==> config.mk <==
export PLATFORM = ihp-sg13g2
export DESIGN_NAME = buffer_stream_ctrl_flat
export DESIGN_NICKNAME = d
export VERILOG_FILES = /design/src/rtl/buffer_pkg.sv /design/src/rtl/buffer_stream_ctrl_if.sv /design/src/rtl/stream_fifo.sv /design/src/rtl/buffer_stream_ctrl.sv /design/src/flat_wrapper.sv
export SDC_FILE = /design/constraint.sdc
export NUM_CORES = 1
export LEC_CHECK = 0
export BUFFER_PORTS_ARGS = -buffer_cell sg13g2_buf_4
export CAP_MARGIN = 20
export CORE_ASPECT_RATIO = 1.2
export CORE_MARGIN = 20
export CORE_UTILIZATION = 34
export CTS_CLUSTER_DIAMETER = 100
export DETAILED_ROUTE_END_ITERATION = 8
export GPL_TIMING_DRIVEN = 0
export PLACE_DENSITY = 0.65
export SYNTH_ARGS = -nofsm -noshare
export SYNTH_HDL_FRONTEND = slang
export SYNTH_HIERARCHICAL = 1
export SYNTH_SLANG_ARGS = --single-unit
==> constraint.sdc <==
create_clock -name clk -period 1.9 [get_ports clk]
set_clock_uncertainty 0.1 [all_clocks]
set_input_delay 0.38 -clock clk [delete_from_list [all_inputs] [get_ports clk]]
set_output_delay 0.38 -clock clk [all_outputs]
set_load 0.005 [all_outputs]
==> src/rtl/buffer_pkg.sv <==
// Shared types and default sizes for the buffer
// and its stream controller.
package buffer_pkg;

  localparam int DEPTH      = 32;
  localparam int DATA_WIDTH = 8;
  localparam int ADDR_WIDTH = $clog2(DEPTH);
  localparam int SKID_DEPTH = 4;

  typedef enum logic [1:0] {
    IDLE  = 2'd0,
    READ  = 2'd1,
    DRAIN = 2'd2
  } state_t;

endpackage

==> src/rtl/buffer_stream_ctrl_if.sv <==
// Host, stream and buffer-port signals of the
// buffer stream controller.
interface buffer_stream_ctrl_if
  import buffer_pkg::*;
#(
  parameter int AddrWidth = ADDR_WIDTH,
  parameter int DataWidth = DATA_WIDTH
);

  logic                 start;
  logic                 startReady;
  logic [AddrWidth-1:0] baseAddr;
  logic [AddrWidth:0]   length;
  logic [DataWidth-1:0] outData;
  logic                 outValid;
  logic                 outReady;
  logic                 done;
  logic                 writeReq;
  logic [AddrWidth-1:0] writeAddr;
  logic [DataWidth-1:0] writeData;
  logic                 writeGnt;
  logic                 bufWriteEn;
  logic [AddrWidth-1:0] bufWriteAddr;
  logic [DataWidth-1:0] bufDataIn;
  logic                 bufReadEn;
  logic [AddrWidth-1:0] bufReadAddr;
  logic [DataWidth-1:0] bufDataOut;

  modport slave (
    input  start, baseAddr, length,
    input  outReady, writeReq,
    input  writeAddr, writeData,
    input  bufDataOut,
    output startReady, outData, outValid,
    output done, writeGnt,
    output bufWriteEn, bufWriteAddr,
    output bufDataIn,
    output bufReadEn, bufReadAddr
  );

  modport master (
    output start, baseAddr, length,
    output outReady, writeReq,
    output writeAddr, writeData,
    output bufDataOut,
    input  startReady, outData, outValid,
    input  done, writeGnt,
    input  bufWriteEn, bufWriteAddr,
    input  bufDataIn,
    input  bufReadEn, bufReadAddr
  );

endinterface

==> src/rtl/stream_fifo.sv <==
// Small synchronous FIFO that holds read data
// until the stream consumer takes it.
module stream_fifo #(
  parameter int SkidDepth = 4,
  parameter int DataWidth = 8
) (
  input  logic                 clk,
  input  logic                 rst,
  input  logic                 push,
  input  logic [DataWidth-1:0] push_data,
  input  logic                 pop,
  output logic [DataWidth-1:0] head,
  output logic [$clog2(SkidDepth):0] count,
  output logic                 empty,
  output logic                 full
);

  localparam int PtrW = $clog2(SkidDepth);
  localparam int CntW = PtrW + 1;

  logic [DataWidth-1:0] mem [SkidDepth];
  logic [PtrW-1:0]      wr_ptr;
  logic [PtrW-1:0]      rd_ptr;

  // pointer and occupancy tracking
  always_ff @(posedge clk) begin
    if (rst) begin
      wr_ptr <= '0;
      rd_ptr <= '0;
      count  <= '0;
    end else begin
      if (push) wr_ptr <= wr_ptr + PtrW'(1);
      if (pop)  rd_ptr <= rd_ptr + PtrW'(1);
      count <= count + CntW'(push)
                     - CntW'(pop);
    end
  end

  // storage needs no reset; head is masked when empty
  always_ff @(posedge clk) begin
    if (push) mem[wr_ptr] <= push_data;
  end

  // status and head view
  always_comb begin
    empty = (count == '0);
    full  = (count == CntW'(SkidDepth));
    head  = empty ? '0 : mem[rd_ptr];
  end

endmodule

==> src/rtl/buffer_stream_ctrl.sv <==
// Shares one buffer between host writes and a
// credit-limited read stream toward the PE array.
module buffer_stream_ctrl
  import buffer_pkg::*;
#(
  parameter int Depth     = DEPTH,
  parameter int DataWidth = DATA_WIDTH,
  parameter int AddrWidth = $clog2(Depth),
  parameter int SkidDepth = SKID_DEPTH
) (
  input logic clk,
  input logic rst,
  buffer_stream_ctrl_if.slave bus
);

  localparam int CntW = $clog2(SkidDepth) + 1;
  localparam int LenW = AddrWidth + 1;

  state_t               state;
  state_t               state_nx;
  logic [AddrWidth-1:0] addr;
  logic [LenW-1:0]      remaining;
  logic [1:0]           inflight;
  logic                 rd_pend;
  logic                 done_q;
  logic                 done_nx;

  logic [DataWidth-1:0] head;
  logic [CntW-1:0]      count;
  logic                 empty;
  logic                 full;

  logic accept;
  logic credit_ok;
  logic issue;
  logic push;
  logic pop;
  logic drained;

  stream_fifo #(
    .SkidDepth (SkidDepth),
    .DataWidth (DataWidth)
  ) u_fifo (
    .clk       (clk),
    .rst       (rst),
    .push      (push),
    .push_data (bus.bufDataOut),
    .pop       (pop),
    .head      (head),
    .count     (count),
    .empty     (empty),
    .full      (full)
  );

  // issue credit, handshake and drain detection
  always_comb begin
    accept    = (state == IDLE) && bus.start;
    credit_ok = !full &&
                ((int'(count) + int'(inflight))
                 < SkidDepth);
    issue     = (state == READ) &&
                (remaining != '0) && credit_ok;
    push      = rd_pend;
    pop       = !empty && bus.outReady;
    drained   = (remaining == '0) &&
                (inflight == '0) &&
                (empty ||
                 ((count == CntW'(1)) && pop));
  end

  // next state and completion pulse
  always_comb begin
    state_nx = state;
    done_nx  = 1'b0;
    case (state)
      IDLE: begin
        if (bus.start) begin
          if (bus.length != '0) begin
            state_nx = READ;
          end else begin
            done_nx = 1'b1;
          end
        end
      end
      READ: begin
        if (issue &&
            (remaining == LenW'(1))) begin
          state_nx = DRAIN;
        end
      end
      DRAIN: begin
        if (drained) begin
          state_nx = IDLE;
          done_nx  = 1'b1;
        end
      end
      default: state_nx = IDLE;
    endcase
  end

  // state, address/length counters, in-flight reads
  always_ff @(posedge clk) begin
    if (rst) begin
      state     <= IDLE;
      addr      <= '0;
      remaining <= '0;
      inflight  <= '0;
      rd_pend   <= 1'b0;
      done_q    <= 1'b0;
    end else begin
      state    <= state_nx;
      done_q   <= done_nx;
      rd_pend  <= issue;
      inflight <= inflight + 2'(issue)
                           - 2'(push);
      if (accept) begin
        addr      <= bus.baseAddr;
        remaining <= bus.length;
      end else if (issue) begin
        addr      <= addr + AddrWidth'(1);
        remaining <= remaining - LenW'(1);
      end
    end
  end

  // stream, buffer-port and arbitration outputs
  always_comb begin
    bus.startReady   = (state == IDLE);
    bus.outValid     = !empty;
    bus.outData      = head;
    bus.done         = done_q;
    bus.bufReadEn    = issue;
    bus.bufReadAddr  = addr;
    bus.writeGnt     = bus.writeReq &&
                       (state == IDLE) &&
                       !bus.start;
    bus.bufWriteEn   = bus.writeGnt;
    bus.bufWriteAddr = bus.writeAddr;
    bus.bufDataIn    = bus.writeData;
  end

endmodule

==> src/flat_wrapper.sv <==
// flat-port wrapper written by rule: the top's interface ports become plain ports
module buffer_stream_ctrl_flat import buffer_pkg::*;
#(
  parameter int Depth     = DEPTH,
  parameter int DataWidth = DATA_WIDTH,
  parameter int AddrWidth = $clog2(Depth),
  parameter int SkidDepth = SKID_DEPTH
)
  (clk, rst, bus_start, bus_baseAddr, bus_length, bus_outReady, bus_writeReq, bus_writeAddr, bus_writeData, bus_bufDataOut, bus_startReady, bus_outData, bus_outValid, bus_done, bus_writeGnt, bus_bufWriteEn, bus_bufWriteAddr, bus_bufDataIn, bus_bufReadEn, bus_bufReadAddr);
  buffer_stream_ctrl_if #(.AddrWidth(AddrWidth), .DataWidth(DataWidth)) bus_i ();
  input logic clk;
  input logic rst;
  input wire logic [$bits(bus_i.start)-1:0] bus_start;
  input wire logic [$bits(bus_i.baseAddr)-1:0] bus_baseAddr;
  input wire logic [$bits(bus_i.length)-1:0] bus_length;
  input wire logic [$bits(bus_i.outReady)-1:0] bus_outReady;
  input wire logic [$bits(bus_i.writeReq)-1:0] bus_writeReq;
  input wire logic [$bits(bus_i.writeAddr)-1:0] bus_writeAddr;
  input wire logic [$bits(bus_i.writeData)-1:0] bus_writeData;
  input wire logic [$bits(bus_i.bufDataOut)-1:0] bus_bufDataOut;
  output wire logic [$bits(bus_i.startReady)-1:0] bus_startReady;
  output wire logic [$bits(bus_i.outData)-1:0] bus_outData;
  output wire logic [$bits(bus_i.outValid)-1:0] bus_outValid;
  output wire logic [$bits(bus_i.done)-1:0] bus_done;
  output wire logic [$bits(bus_i.writeGnt)-1:0] bus_writeGnt;
  output wire logic [$bits(bus_i.bufWriteEn)-1:0] bus_bufWriteEn;
  output wire logic [$bits(bus_i.bufWriteAddr)-1:0] bus_bufWriteAddr;
  output wire logic [$bits(bus_i.bufDataIn)-1:0] bus_bufDataIn;
  output wire logic [$bits(bus_i.bufReadEn)-1:0] bus_bufReadEn;
  output wire logic [$bits(bus_i.bufReadAddr)-1:0] bus_bufReadAddr;
  assign bus_i.start = bus_start;
  assign bus_i.baseAddr = bus_baseAddr;
  assign bus_i.length = bus_length;
  assign bus_i.outReady = bus_outReady;
  assign bus_i.writeReq = bus_writeReq;
  assign bus_i.writeAddr = bus_writeAddr;
  assign bus_i.writeData = bus_writeData;
  assign bus_i.bufDataOut = bus_bufDataOut;
  assign bus_startReady = bus_i.startReady;
  assign bus_outData = bus_i.outData;
  assign bus_outValid = bus_i.outValid;
  assign bus_done = bus_i.done;
  assign bus_writeGnt = bus_i.writeGnt;
  assign bus_bufWriteEn = bus_i.bufWriteEn;
  assign bus_bufWriteAddr = bus_i.bufWriteAddr;
  assign bus_bufDataIn = bus_i.bufDataIn;
  assign bus_bufReadEn = bus_i.bufReadEn;
  assign bus_bufReadAddr = bus_i.bufReadAddr;
  buffer_stream_ctrl #(.Depth(Depth), .DataWidth(DataWidth), .AddrWidth(AddrWidth), .SkidDepth(SkidDepth)) u_core (.clk(clk), .rst(rst), .bus(bus_i));
endmodule
# Word level (Yosys, flattened, before mapping)
# Memory sizes are Yosys's and may differ from the RTL's. A register that Yosys moved wholly into a read port is not among the register bits.
# Cells that the tools add are included.
[totals]
mem_bits_rw = 32
elab_cells = 70
reg_bits = 24
memories = 1
out_inout_bits = 32
[op_classes]
n_mux = 18
n_reduce_logical = 23
order_cmp = 1
add_sub_neg = 9
eq_ne = 9
[memory_table]
columns = ["memory", "words", "width", "rd", "rd_ports_with_merged_regs", "write_ports", "line_no", "rtl"]
rows = [
  ["u_core.u_fifo.mem", 4, 8, 1, 1, 1, "stream_fifo.sv:21", "logic [DataWidth-1:0] mem [SkidDepth];"],
]
[op_table]
columns = ["operator", "n"]
rows = [
  ["$lt 32x4->1 const B", 1],
  ["$mux 2", 6],
  ["$mux 6", 2],
  ["$reduce_bool 6->1", 2],
  ["$logic_and 1x1->1", 11],
  ["$mux 5", 2],
  ["$mux 8", 1],
  ["$eq 6x1->1 const B", 1],
  ["$logic_not 6->1", 1],
  ["$pmux 2 s3", 1],
  ["$sub 6x1->6 const B", 1],
  ["$add 5x1->5 const B", 1],
  ["$mux 1", 5],
  ["$add 2x1->2 const B", 2],
  ["$add 3x2->4", 1],
  ["$logic_not 2->1", 2],
  ["$ne 2x1->1 const B", 2],
  ["$ne 2x2->1 const B", 2],
  ["$reduce_and 4->1", 1],
  ["$add 3x1->3", 1],
  ["$eq 3x1->1 const B", 1],
  ["$eq 3x3->1 const B", 1],
  ["$logic_not 1->1", 3],
  ["$logic_not 3->1", 1],
  ["other kinds (8)", 8],
]

# Logic depth before layout (Yosys ltp)
# Gate-level depths: netlist of the first run.
[logic_depth]
ltp_word = 8
depth_mapped = 7
depth_no_buf = 7

# Hierarchy
# The synthesis of the first run kept the hierarchy.
[modules_own_cells]
columns = ["mod", "area_each_um2", "cells_per_inst", "n_inst", "seq_area_each_um2"]
rows = [
  ["stream_fifo", 3440.1, 130, 1, 2008.5],
  ["buffer_stream_ctrl", 2004.9, 133, 1, 832.8],
]

# Worst setup path before layout of the first run
# Ideal clock, no wire load.
[synth_path]
path_kind = "register to output"
start = "reg u_core.u_fifo.count[0]"
end = "out bus_bufReadEn"
path_slack_ns = 0.577
stages_incl_launch_ff = 6
required_time_ns = 1.420
n_path_buf = 0
arrival_ns = 0.843
path_cell_list = "dfrbpq_1 -> nor2_1 -> and2_1 -> nor4_2 -> nand3_1 -> inv_2"
[synth_between]
elab_chain_len = 4
elab_cells_between_ends = 6
[synth_rtl]
columns = ["item", "line_no", "rtl"]
rows = [
  ["start, declared", "stream_fifo.sv:13", "output logic [$clog2(SkidDepth):0] count,"],
  ["start signal, assigned", "stream_fifo.sv:34", "count <= count + CntW'(push)"],
  ["$eq 3x3->1", "stream_fifo.sv:47", "full = (count == CntW'(SkidDepth));"],
  ["net u_core.full", "buffer_stream_ctrl.sv:31", "logic full;"],
  ["$logic_not 1->1", "buffer_stream_ctrl.sv:58", "credit_ok = !full &&"],
  ["$logic_and 1x1->1", "buffer_stream_ctrl.sv:58", ""],
  ["$logic_and 1x1->1", "buffer_stream_ctrl.sv:62", "(remaining != '0) && credit_ok;"],
  ["end, declared", "flat_wrapper.sv:29", "output wire logic [$bits(bus_i.bufReadEn)-1:0] bus_bufReadEn;"],
]
# The timed path passes the listed nets, and every way through them passes these cells.

# Worst setup path after layout of the first run
[layout_path]
start = "reg u_core.remaining[0]"
end = "out bus_bufReadEn"
[layout_between]
elab_chain_len = 3
[layout_rtl]
columns = ["item", "line_no", "rtl"]
rows = [
  ["start, declared", "buffer_stream_ctrl.sv:22", "logic [LenW-1:0] remaining;"],
  ["start signal, assigned", "buffer_stream_ctrl.sv:118", "remaining <= bus.length;"],
  ["start signal, assigned", "buffer_stream_ctrl.sv:121", "remaining <= remaining - LenW'(1);"],
  ["$reduce_bool 6->1", "buffer_stream_ctrl.sv:62", ""],
  ["$logic_and 1x1->1", "buffer_stream_ctrl.sv:61", "issue = (state == READ) &&"],
  ["$logic_and 1x1->1", "buffer_stream_ctrl.sv:62", ""],
]
# No other way between the ends.

==> metrics, run 1 <==
multiplexer area fraction after synthesis=roughly 18%; slew margin rel.=approximately four fifths; pin count of the biggest net entering global routing=17; total via count in the routed design=between 2000 and 2500; max-fanout violation count=1; Simple-Gate Fraction of Synth Area=15.66%; die height=178.6 microns; total track usage=between 5 and 6%; via/cell ratio=5.369; area grow syn2layout=31.52%; post-synthesis cell type count=38; total congestion overflow=0; Critical Path Source=u_core/remaining[0]; Residual DRC=0; Critical R2R Capture=u_core/bus.bufReadAddr[3]; status=finished with violations; initial DRC count=between 80 and 90; die width=155.5 microns; main combinational cell family by area after synthesis=multiplexers; Worst path max stage delay=0.23 ns; Compound-Gate Fraction of Synth Area=5.530%; WHS=0.1151 ns; Final Max Slew Viols=0; htree depth=4; post_cts resized=0; root cell of the clock tree=buf_4; vias in the first global route=2361; drt pass-1 iters=4; CP required=1.42 ns; Detailed Route WL=about 10 mm; Seq/Total Area, Yosys=a little over half; shortest period the worst path allows=1.750 ns; antenna violations before repair=0; Nets=around 440; Post-Synthesis Cells=263; maxcap violations=0; Fmax=0.5714 GHz; RSZ-0062 raised after global routing=no; Sum Neg Setup Slack=0 ns; crit path to=bus_bufReadEn; Initial Util=35.73%; Die Area=27780 sq um; # fillers=approximately 890; worst-path cell chain=nor2_1 -> nand2_2 -> buf_1 -> nand3_1 -> inv_2 -> buf_4; clk sinks=58; # diodes=0; Post-DRT Antenna Nets=0; CP max-delay cell=dfrbpq_1; Critical Path End Type=output port; final non-filler cell total=about 410; CTS buffer count=17; Clock Pin Slew Worst Setup and Hold Paths=0.03 ns; Max IR drop VDD=just under 0.007 V; first-pass GRT wire length=15.86 mm; post-route clock period utilization=92.11%; per-cell routed wire length=25.61 microns; share of layout cells above drive strength 1=21.52%; DP Wirelength=roughly 8.0 mm; CTS tree=done; core area=approximately 15000 sq um; violated checks=max-fanout violations; synthesized area=between 5000 and 6000 sq um; worst skew pair latency=0.33 ns; P per Cell Area=613.6 nW/um^2; Synth Register Bits=58; Leak Pwr=551.2 nW; clk buf depth=2; number of I/O pins=between 60 and 70; Worst Hold Class=in2reg; Top FF cell, synth=dfrbpq_1; final setup fails=0; Critical Path Start Type=register; Tapcells=0; Reg2Reg Launch Point=u_core/u_fifo/count[1]; CP max FO=8; Design Power=between 4 and 5 mW; critical path class=reg2out; worst r2r path cells=9; PortBufs=55; Worst Max-Slew Pin Slew=0.4551 ns; dpl cells=383; Final Wtd Congestion=0.5060; syn_area_per_cell=20.70 sq um; Synth warnings=5; XOR/XNOR Fraction of Synth Area=3.199%; CP Data Arrival Time=1.27 ns; most frequent cells in the layout=dfrbpq_1, tiehi, buf_4; final hold vios=0; Core Rows=35; flop2flop setup slack=0.28 ns
==> stage by stage <==
| step | util [%] | area (sq um) | worst slack (ns) |
|---|---|---|---|
| after floorplan | - | 5851 | 0.5769 |
| after global placement | 43.63 | 6650 | 0.2903 |
| after detailed placement | 44.06 | 6715 | 0.2492 |
| after CTS | 46.89 | 7147 | 0.03297 |
| after global routing | 46.99 | 7161 | 0.04111 |
| final | 46.99 | 7161 | 0.1499 |
==> logic make-up (layout without fill, tap and decap cells) <==
family          count (synthesis)  after routing
simple gates                   85             85
compound gates                 31             31
xor+xnor                       12             12
buf+inv                        30            120
mux                            45             45
other cells                     2             58
flops                          58             58
==> worst min path at each step <==
stage,startpoint,endpoint,slack [ns],cells after the start
3_3_place_gp,u_core/u_fifo/mem[1][6],u_core/u_fifo/mem[1][6],0.21,1
5_1_grt,rst,u_core/remaining[5],0.09,2
6_report,rst,u_core/remaining[5],0.12,2
3_5_place_dp,u_core/u_fifo/mem[1][2],u_core/u_fifo/mem[1][2],0.21,1
4_1_cts,rst,u_core/remaining[5],0.10,2
2_1_floorplan,u_core/remaining[5],u_core/remaining[5],0.18,2
==> cell type report <==
type / instances / area, sq um / area share, %
sequential: 58 / 2841 / 39.68
multi-input combinational: 173 / 2304 / 32.18
timing repair buffer: 67 / 885.4 / 12.36
tie: 58 / 420.9 / 5.878
clock buffer: 17 / 391.9 / 5.473
buffer: 24 / 237.7 / 3.319
inverter: 6 / 47.17 / 0.6587
clock inverter: 6 / 32.66 / 0.4560
==> registers in the layout, indices dropped and copies added, names as in the netlist, named ones only <==
signal                  flops
u_core/state                2
u_core/u_fifo/mem          32
u_core/bus.done             1
u_core/push                 1
u_core/bus.bufReadAddr      5
u_core/u_fifo/rd_ptr        2
u_core/remaining            6
u_core/u_fifo/wr_ptr        2
u_core/u_fifo/count         3
u_core/inflight             2
==> worst max-delay path: cells and delay by family (launching register included) <==
family	cells	cell delay, ns
buffers and inverters	3	0.37
DFF	1	0.23
and+or+nand+nor	3	0.35
==> power breakdown <==
part / total [mW] / switching [mW] / internal [mW]
Combinational: 1.18 / 0.446 / 0.732
Clock: 1.00 / 0.362 / 0.642
Sequential: 2.21 / 0.144 / 2.07
==> Yosys cell counts, types with 2 or more instances <==
cell      number  share of area [%]
inv_1          4               0.40
nand4_1        5                1.0
and4_1         3               0.80
nor4_2         3                1.2
nand3_1        4               0.67
a21oi_1       12                2.0
nand2b_1       4               0.67
and3_1         2               0.47
nor2_2         2               0.40
mux2_1        37                 12
nand2_1        5               0.67
nor3_1         5               0.83
xnor2_1        7                1.9
a22oi_1        2               0.40
and2_1         8                1.3
tiehi          2               0.27
a221oi_1       3               0.80
nor3_2         2               0.60
nand3b_1       2               0.47
mux4_1         8                5.6
xor2_1         5                1.3
buf_1         20                2.7
dfrbpq_1      58                 52
o21ai_1       14                2.3
nand2_2        2               0.40
nor2b_1       18                3.0
nor2_1        15                2.0
==> layer usage <==
metal   vias to the layer above  GRT usage (%)  wire length (microns)
Metal1                     1212              -                      -
Metal2                      965          14.06                   5934
Metal3                       19          7.873                   4456
Metal4                        0              0                     83
Metal5                        -              0                      0
==> timing repair <==
item / 4_1_cts / 5_1_grt
setup endpoints to repair: 1 / 1
setup buffers: 1 / 2
pin swaps: 1 / 2
hold buffers: 0 / 0
Power figures use the tool's default switching activity.
==> run 2: changes to the inputs <==
--- a/config.mk
+++ b/config.mk
@@ -14,6 +14,7 @@
 export DETAILED_ROUTE_END_ITERATION = 8
 export GPL_TIMING_DRIVEN = 0
 export PLACE_DENSITY = 0.65
+export RECOVER_POWER = 100
 export SYNTH_ARGS = -nofsm -noshare
 export SYNTH_HDL_FRONTEND = slang
 export SYNTH_HIERARCHICAL = 1
==> run 2 against run 1 <==
The run still ends with max-fanout violations unresolved. Die area unchanged. Worst hold slack about the same. Worst setup slack better by 0.011 ns. Critical path depth unchanged. Global-route usage unchanged. Count of clock-buffer cells in the layout unchanged. Largest cell class unchanged. Power down 0.77%. Combinational power down 3%. Via count up 0.68%. Core utilization down 0.27 points.
==> metrics, run 2 (synthesized netlist as in run 1, its figures left out) <==
CP Data Arrival Time=1.26 ns (was 1.27 ns); fin util=46.71% (was 46.99%); vias in the first global route=2361 (unchanged); htree depth=4 (unchanged); maxcap violations=0 (unchanged); worst skew pair latency=0.33 ns (about the same); DP Wirelength=8.042 mm (unchanged); root cell of the clock tree=buf_4 (unchanged); critical path class=reg2out (unchanged); post_cts resized=0 (unchanged); Fmax=0.5749 GHz (was 0.5714 GHz); Tapcells=0 (unchanged); initial DRC count=71 (was 89); Final Wtd Congestion=0.5060 (unchanged); Setup Slack @ Placement=0.2492 ns (unchanged); most frequent cells in the layout=dfrbpq_1, tiehi, mux2_1 (was dfrbpq_1, tiehi, buf_4); CTS tree=done (unchanged); Nets=442 (unchanged); antenna violations before repair=0 (unchanged); total congestion overflow=0 (unchanged); status=finished with violations (unchanged); number of I/O pins=69 (unchanged); Initial Util=35.73% (unchanged); die height=178.6 microns (unchanged); share of layout cells above drive strength 1=13.94% (was 21.52%); Critical Path End Type=output port (unchanged); post-route clock period utilization=91.55% (was 92.11%); total via count in the routed design=2211 (was 2196); slew margin rel.=78.06% (was 81.85%); CTS Hold Buffers Added=0 (unchanged); Worst Max-Slew Pin Slew=0.5502 ns (was 0.4551 ns); first-pass GRT wire length=15.86 mm (unchanged); area grow syn2layout=30.76% (was 31.52%); final hold vios=0 (unchanged); clk sinks=58 (unchanged); pin count of the biggest net entering global routing=17 (unchanged); per-cell routed wire length=25.62 microns (was 25.61 microns); Largest Register=u_core/u_fifo/mem (unchanged); final setup fails=0 (unchanged); max-fanout violation count=1 (unchanged); Post-DRT Antenna Nets=0 (unchanged); total track usage=5.288% (unchanged); clk buf depth=2 (unchanged); drt pass-1 iters=4 (unchanged); via/cell ratio=5.406 (was 5.369); # diodes=0 (unchanged); shortest period the worst path allows=1.739 ns (was 1.750 ns); Max IR drop VDD=0.006874 V (was 0.006860 V); CTS buffer count=17 (unchanged); max reg flops=32 (unchanged); WHS=0.1149 ns (was 0.1151 ns); CP max FO=8 (unchanged); P per Cell Area=612.4 nW/um^2 (was 613.6 nW/um^2); Residual DRC=0 (unchanged); Critical Path Start Type=register (unchanged); Cell Area, Placed=6715 sq um (unchanged); CP required=1.42 ns (about the same); setup ws final=0.1605 ns (was 0.1499 ns); PortBufs=55 (unchanged); Die Area=27780 sq um (unchanged); RSZ-0062 raised after global routing=no (unchanged); Final Instance Area=7120 sq um (was 7161 sq um); Worst Hold Class=in2reg (unchanged); Clock Pin Slew Worst Setup and Hold Paths=0.03 ns (about the same); Leak Pwr=547.3 nW (was 551.2 nW); die width=155.5 microns (unchanged); Core Rows=35 (unchanged); Sum Neg Setup Slack=0 ns (unchanged); violated checks=max-fanout violations (unchanged); core area=15240 sq um (unchanged); Detailed Route WL=10.48 mm (about the same); Final Max Slew Viols=0 (unchanged)
-- run 2: changes by cell type in the layout (fill, tap and decap cells not counted), sizes merged --
cell and delta:
dlygate4sd2 +25, buf -25
-- run 2: where the power goes --
part           internal, mW  switching (mW)
Sequential             2.07           0.141
Clock                 0.642           0.364
Combinational         0.707           0.437
-- run 2: area by class of cell --
class	instances	area [sq um]
plain buffers	24	221.4
clock buffers	17	391.9
clock inverters	6	32.66
fillers	899	8121
inverters	6	47.17
multi-input cells	173	2279
flip-flops and latches	58	2841
tie cells	58	420.9
repair buffers	67	885.4
-- run 2: metal layers --
layer,global-route usage (%),up-vias,wire length (microns)
Metal1,-,1211,-
Metal2,14.06,985,5883
Metal3,7.873,15,4476
Metal4,0,0,119
Metal5,0,-,0
-- run 2: timing repair --
item / 4_1_cts / 5_1_grt
pin swaps: 1 / 2
setup buffers: 1 / 2
setup endpoints to repair: 1 / 1
hold endpoints to repair: 0 / 0
-- run 2: worst max-delay path, stage by stage, from the launching register on --
cell,delay (ns)
dfrbpq_1,0.23
nor2_1,0.09
nand2_1,0.06
buf_1,0.18
nand3_1,0.18
inv_2,0.08
buf_4,0.10
-- run 2: worst paths after layout --
check | start | end | slack (ns) | depth (start not counted)
max | u_core/remaining[0] | bus_bufReadEn | 0.16 | 6
min | rst | u_core/remaining[5] | 0.11 | 2
max reg2reg | u_core/u_fifo/count[1] | u_core/bus.bufReadAddr[3] | 0.23 | 9
min reg2reg | u_core/u_fifo/mem[1][3] | u_core/u_fifo/mem[1][3] | 0.22 | 1
-- run 2: through the flow --
step / std cells / total power, mW
final: 409 / 4.360
after global routing: 409 / 4.576
after CTS: 407 / 4.448
after detailed placement: 383 / 3.416
after global placement: 374 / 3.357
after floorplan: 319 / 2.971
==> run 3: changes to the inputs <==
--- a/config.mk
+++ b/config.mk
@@ -9,11 +9,11 @@
 export CAP_MARGIN = 20
 export CORE_ASPECT_RATIO = 1.2
 export CORE_MARGIN = 20
-export CORE_UTILIZATION = 34
+export CORE_UTILIZATION = 50
 export CTS_CLUSTER_DIAMETER = 100
 export DETAILED_ROUTE_END_ITERATION = 8
 export GPL_TIMING_DRIVEN = 0
-export PLACE_DENSITY = 0.65
+export PLACE_DENSITY = 0.71
 export RECOVER_POWER = 100
 export SYNTH_ARGS = -nofsm -noshare
 export SYNTH_HDL_FRONTEND = slang
==> run 3 against run 2 <==
The flow still finishes with violations (max-fanout violations). Design area increased by 0.59%. Largest power group unchanged. First-iteration DRC count rose by 69%. Critical path type unchanged. Fmax shrank 4.6%. Highest routed layer unchanged.
==> metrics, run 3 (synthesized netlist as in run 1, its figures left out) <==
status=finished with violations (unchanged); violated checks=max-fanout violations (unchanged); Cell Area, Placed=6715 sq um (unchanged); shortest period the worst path allows=1.822 ns (was 1.739 ns); DP Wirelength=7.527 mm (was 8.042 mm); die height=154.3 microns (was 178.6 microns); root cell of the clock tree=buf_4 (unchanged); # diodes=0 (unchanged); clk buf depth=2 (unchanged); drt pass-1 iters=4 (unchanged); Final Instance Area=7161 sq um (was 7120 sq um); total congestion overflow=0 (unchanged); Sum Neg Setup Slack=0 ns (unchanged); slew margin rel.=83.49% (was 78.06%); Final Wtd Congestion=0.4807 (was 0.5060); Clock Pin Slew Worst Setup and Hold Paths=0.03 ns (about the same); sw frac=21.46% (was 21.61%); Critical Path End Type=output port (unchanged); total via count in the routed design=2211 (unchanged); Die Area=20870 sq um (was 27780 sq um); worst-path cell chain=nor2_1 -> and2_1 -> nor4_2 -> nand3_1 -> buf_2 -> inv_2 -> buf_4 (was nor2_1 -> nand2_1 -> buf_1 -> nand3_1 -> inv_2 -> buf_4); Sw Pwr=932.1 uW (was 942.3 uW); Initial Util=52.26% (was 35.73%); P per Cell Area=606.4 nW/um^2 (was 612.4 nW/um^2); Metal4 wire length=227 microns (was 119 microns); Critical Path Start Type=register (unchanged); most frequent cells in the layout=tiehi, dfrbpq_1, buf_1, mux2_1, buf_4 (was dfrbpq_1, tiehi, mux2_1); CP max-delay cell=dfrbpq_2 (was dfrbpq_1); final setup fails=0 (unchanged); share of layout cells above drive strength 1=13.49% (was 13.94%); area grow syn2layout=31.52% (was 30.76%); post-route clock period utilization=95.92% (was 91.55%); CP max FO=8 (unchanged); Post-DRT Antenna Nets=0 (unchanged); CTS buffer count=17 (unchanged); total track usage=6.900% (was 5.288%); clk sinks=58 (unchanged); sequential share of power=50.9% (was 50.7%); # fillers=497 (was 899); Largest Register=u_core/u_fifo/mem (unchanged); Residual DRC=0 (unchanged); Cell Int Power=3.411 mW (was 3.417 mW); Detailed Route WL=10.03 mm (was 10.48 mm); maxcap violations=0 (unchanged); PortBufs=55 (unchanged); Final Max Slew Viols=0 (unchanged); pin count of the biggest net entering global routing=17 (unchanged); per-cell routed wire length=24.16 microns (was 25.62 microns); DRT Metal2 WL=6.008 mm (was 5.883 mm); die width=135.3 microns (was 155.5 microns); via/cell ratio=5.328 (was 5.406); CP required=1.42 ns (about the same); clock share of power=23.1% (about the same); max reg flops=32 (unchanged); core area=10420 sq um (was 15240 sq um); power share of the combinational group=26.0% (was 26.3%); htree depth=4 (unchanged); Worst path max stage delay=0.23 ns (about the same); DR WL Metal3=3.790 mm (was 4.476 mm); final hold vios=0 (unchanged); Top delay family on crit path=simple AND/OR/NAND/NOR gates (was buffers and inverters); antenna violations before repair=0 (unchanged); Leak Pwr=249.0 nW (was 547.3 nW); number of I/O pins=69 (unchanged); worst path bufs/invs=3 (unchanged); critical path class=reg2out (unchanged); first-pass GRT wire length=15.50 mm (was 15.86 mm); most common cell after layout, fill and taps aside=tiehi; CP Data Arrival Time=1.34 ns (was 1.26 ns); max-fanout violation count=1 (unchanged); Fmax=0.5487 GHz (was 0.5749 GHz); Max IR drop VDD=0.005424 V (was 0.006874 V); initial DRC count=120 (was 71); vias in the first global route=2386 (was 2361); worst skew pair latency=0.33 ns (about the same); CTS tree=done (unchanged); Worst Hold Class=in2reg (unchanged); CTS Hold Buffers Added=0 (unchanged); Worst Max-Slew Pin Slew=0.4140 ns (was 0.5502 ns); Nets=448 (was 442); Tapcells=0 (unchanged); Core Rows=29 (was 35)
## run 3: cell type report
class                           count  area (sq um)  area share (%)
Clock inverter                      6         32.66          0.4560
Multi-Input combinational cell    173          2284           31.90
Sequential cell                    58          2845           39.73
Inverter                            6         47.17          0.6587
Tie cell                           58         420.9           5.878
Clock buffer                       17         391.9           5.473
Timing Repair Buffer               73         930.8           13.00
Buffer                             24         208.7           2.914
## run 3: repair_timing
| item | in CTS | in global routing |
|---|---|---|
| setup buffers | 7 | 2 |
| cloned | 0 | 0 |
| setup endpoints to repair | 1 | 3 |
| gates resized for setup | 0 | 2 |
| pin swaps | 2 | 2 |
| hold endpoints to repair | 0 | 0 |
## run 3: power by group through the flow
stage | registers (mW) | logic (mW) | clock network [mW]
global placement | 2.22 | 1.13 | 0
finish | 2.21 | 1.13 | 1.00
CTS | 2.21 | 1.20 | 1.02
global route | 2.23 | 1.24 | 1.08
detailed placement | 2.23 | 1.17 | 0
floorplan | 2.18 | 0.786 | 0
## run 3: worst paths after layout
| kind | start | to | slack, ns | cells after the start |
|---|---|---|---|---|
| worst min-delay path | rst | u_core/remaining[5] | 0.10 | 2 |
| worst max register to register | u_core/u_fifo/count[1] | u_core/remaining[0] | 0.10 | 14 |
| worst max-delay path | u_core/u_fifo/count[1] | bus_bufReadEn | 0.08 | 7 |
| worst min register to register | u_core/u_fifo/mem[2][6] | u_core/u_fifo/mem[2][6] | 0.22 | 1 |
## run 3: metal layers
layer / global-route usage (%) / share of wire (%) / up-vias
Metal1: - / - / 1219
Metal4: 0 / 2.3 / 0
Metal3: 9.610 / 38 / 43
Metal2: 19.05 / 60 / 949
Metal5: 0 / 0 / -
## run 3: through the flow
stage | hold WS, ns | utilization [%] | setup WS, ns | instances | total power [mW]
3_5_place_dp | 0.2051 | 64.45 | 0.2445 | 383 | 3.401
5_1_grt | 0.08819 | 68.74 | -0.006893 | 415 | 4.553
2_1_floorplan | 0.1810 | - | 0.5769 | 319 | 2.971
3_3_place_gp | 0.2061 | 63.83 | 0.2568 | 374 | 3.353
6_report | 0.1035 | 68.74 | 0.07759 | 415 | 4.343
4_1_cts | 0.09644 | 69.02 | 0.04233 | 413 | 4.429
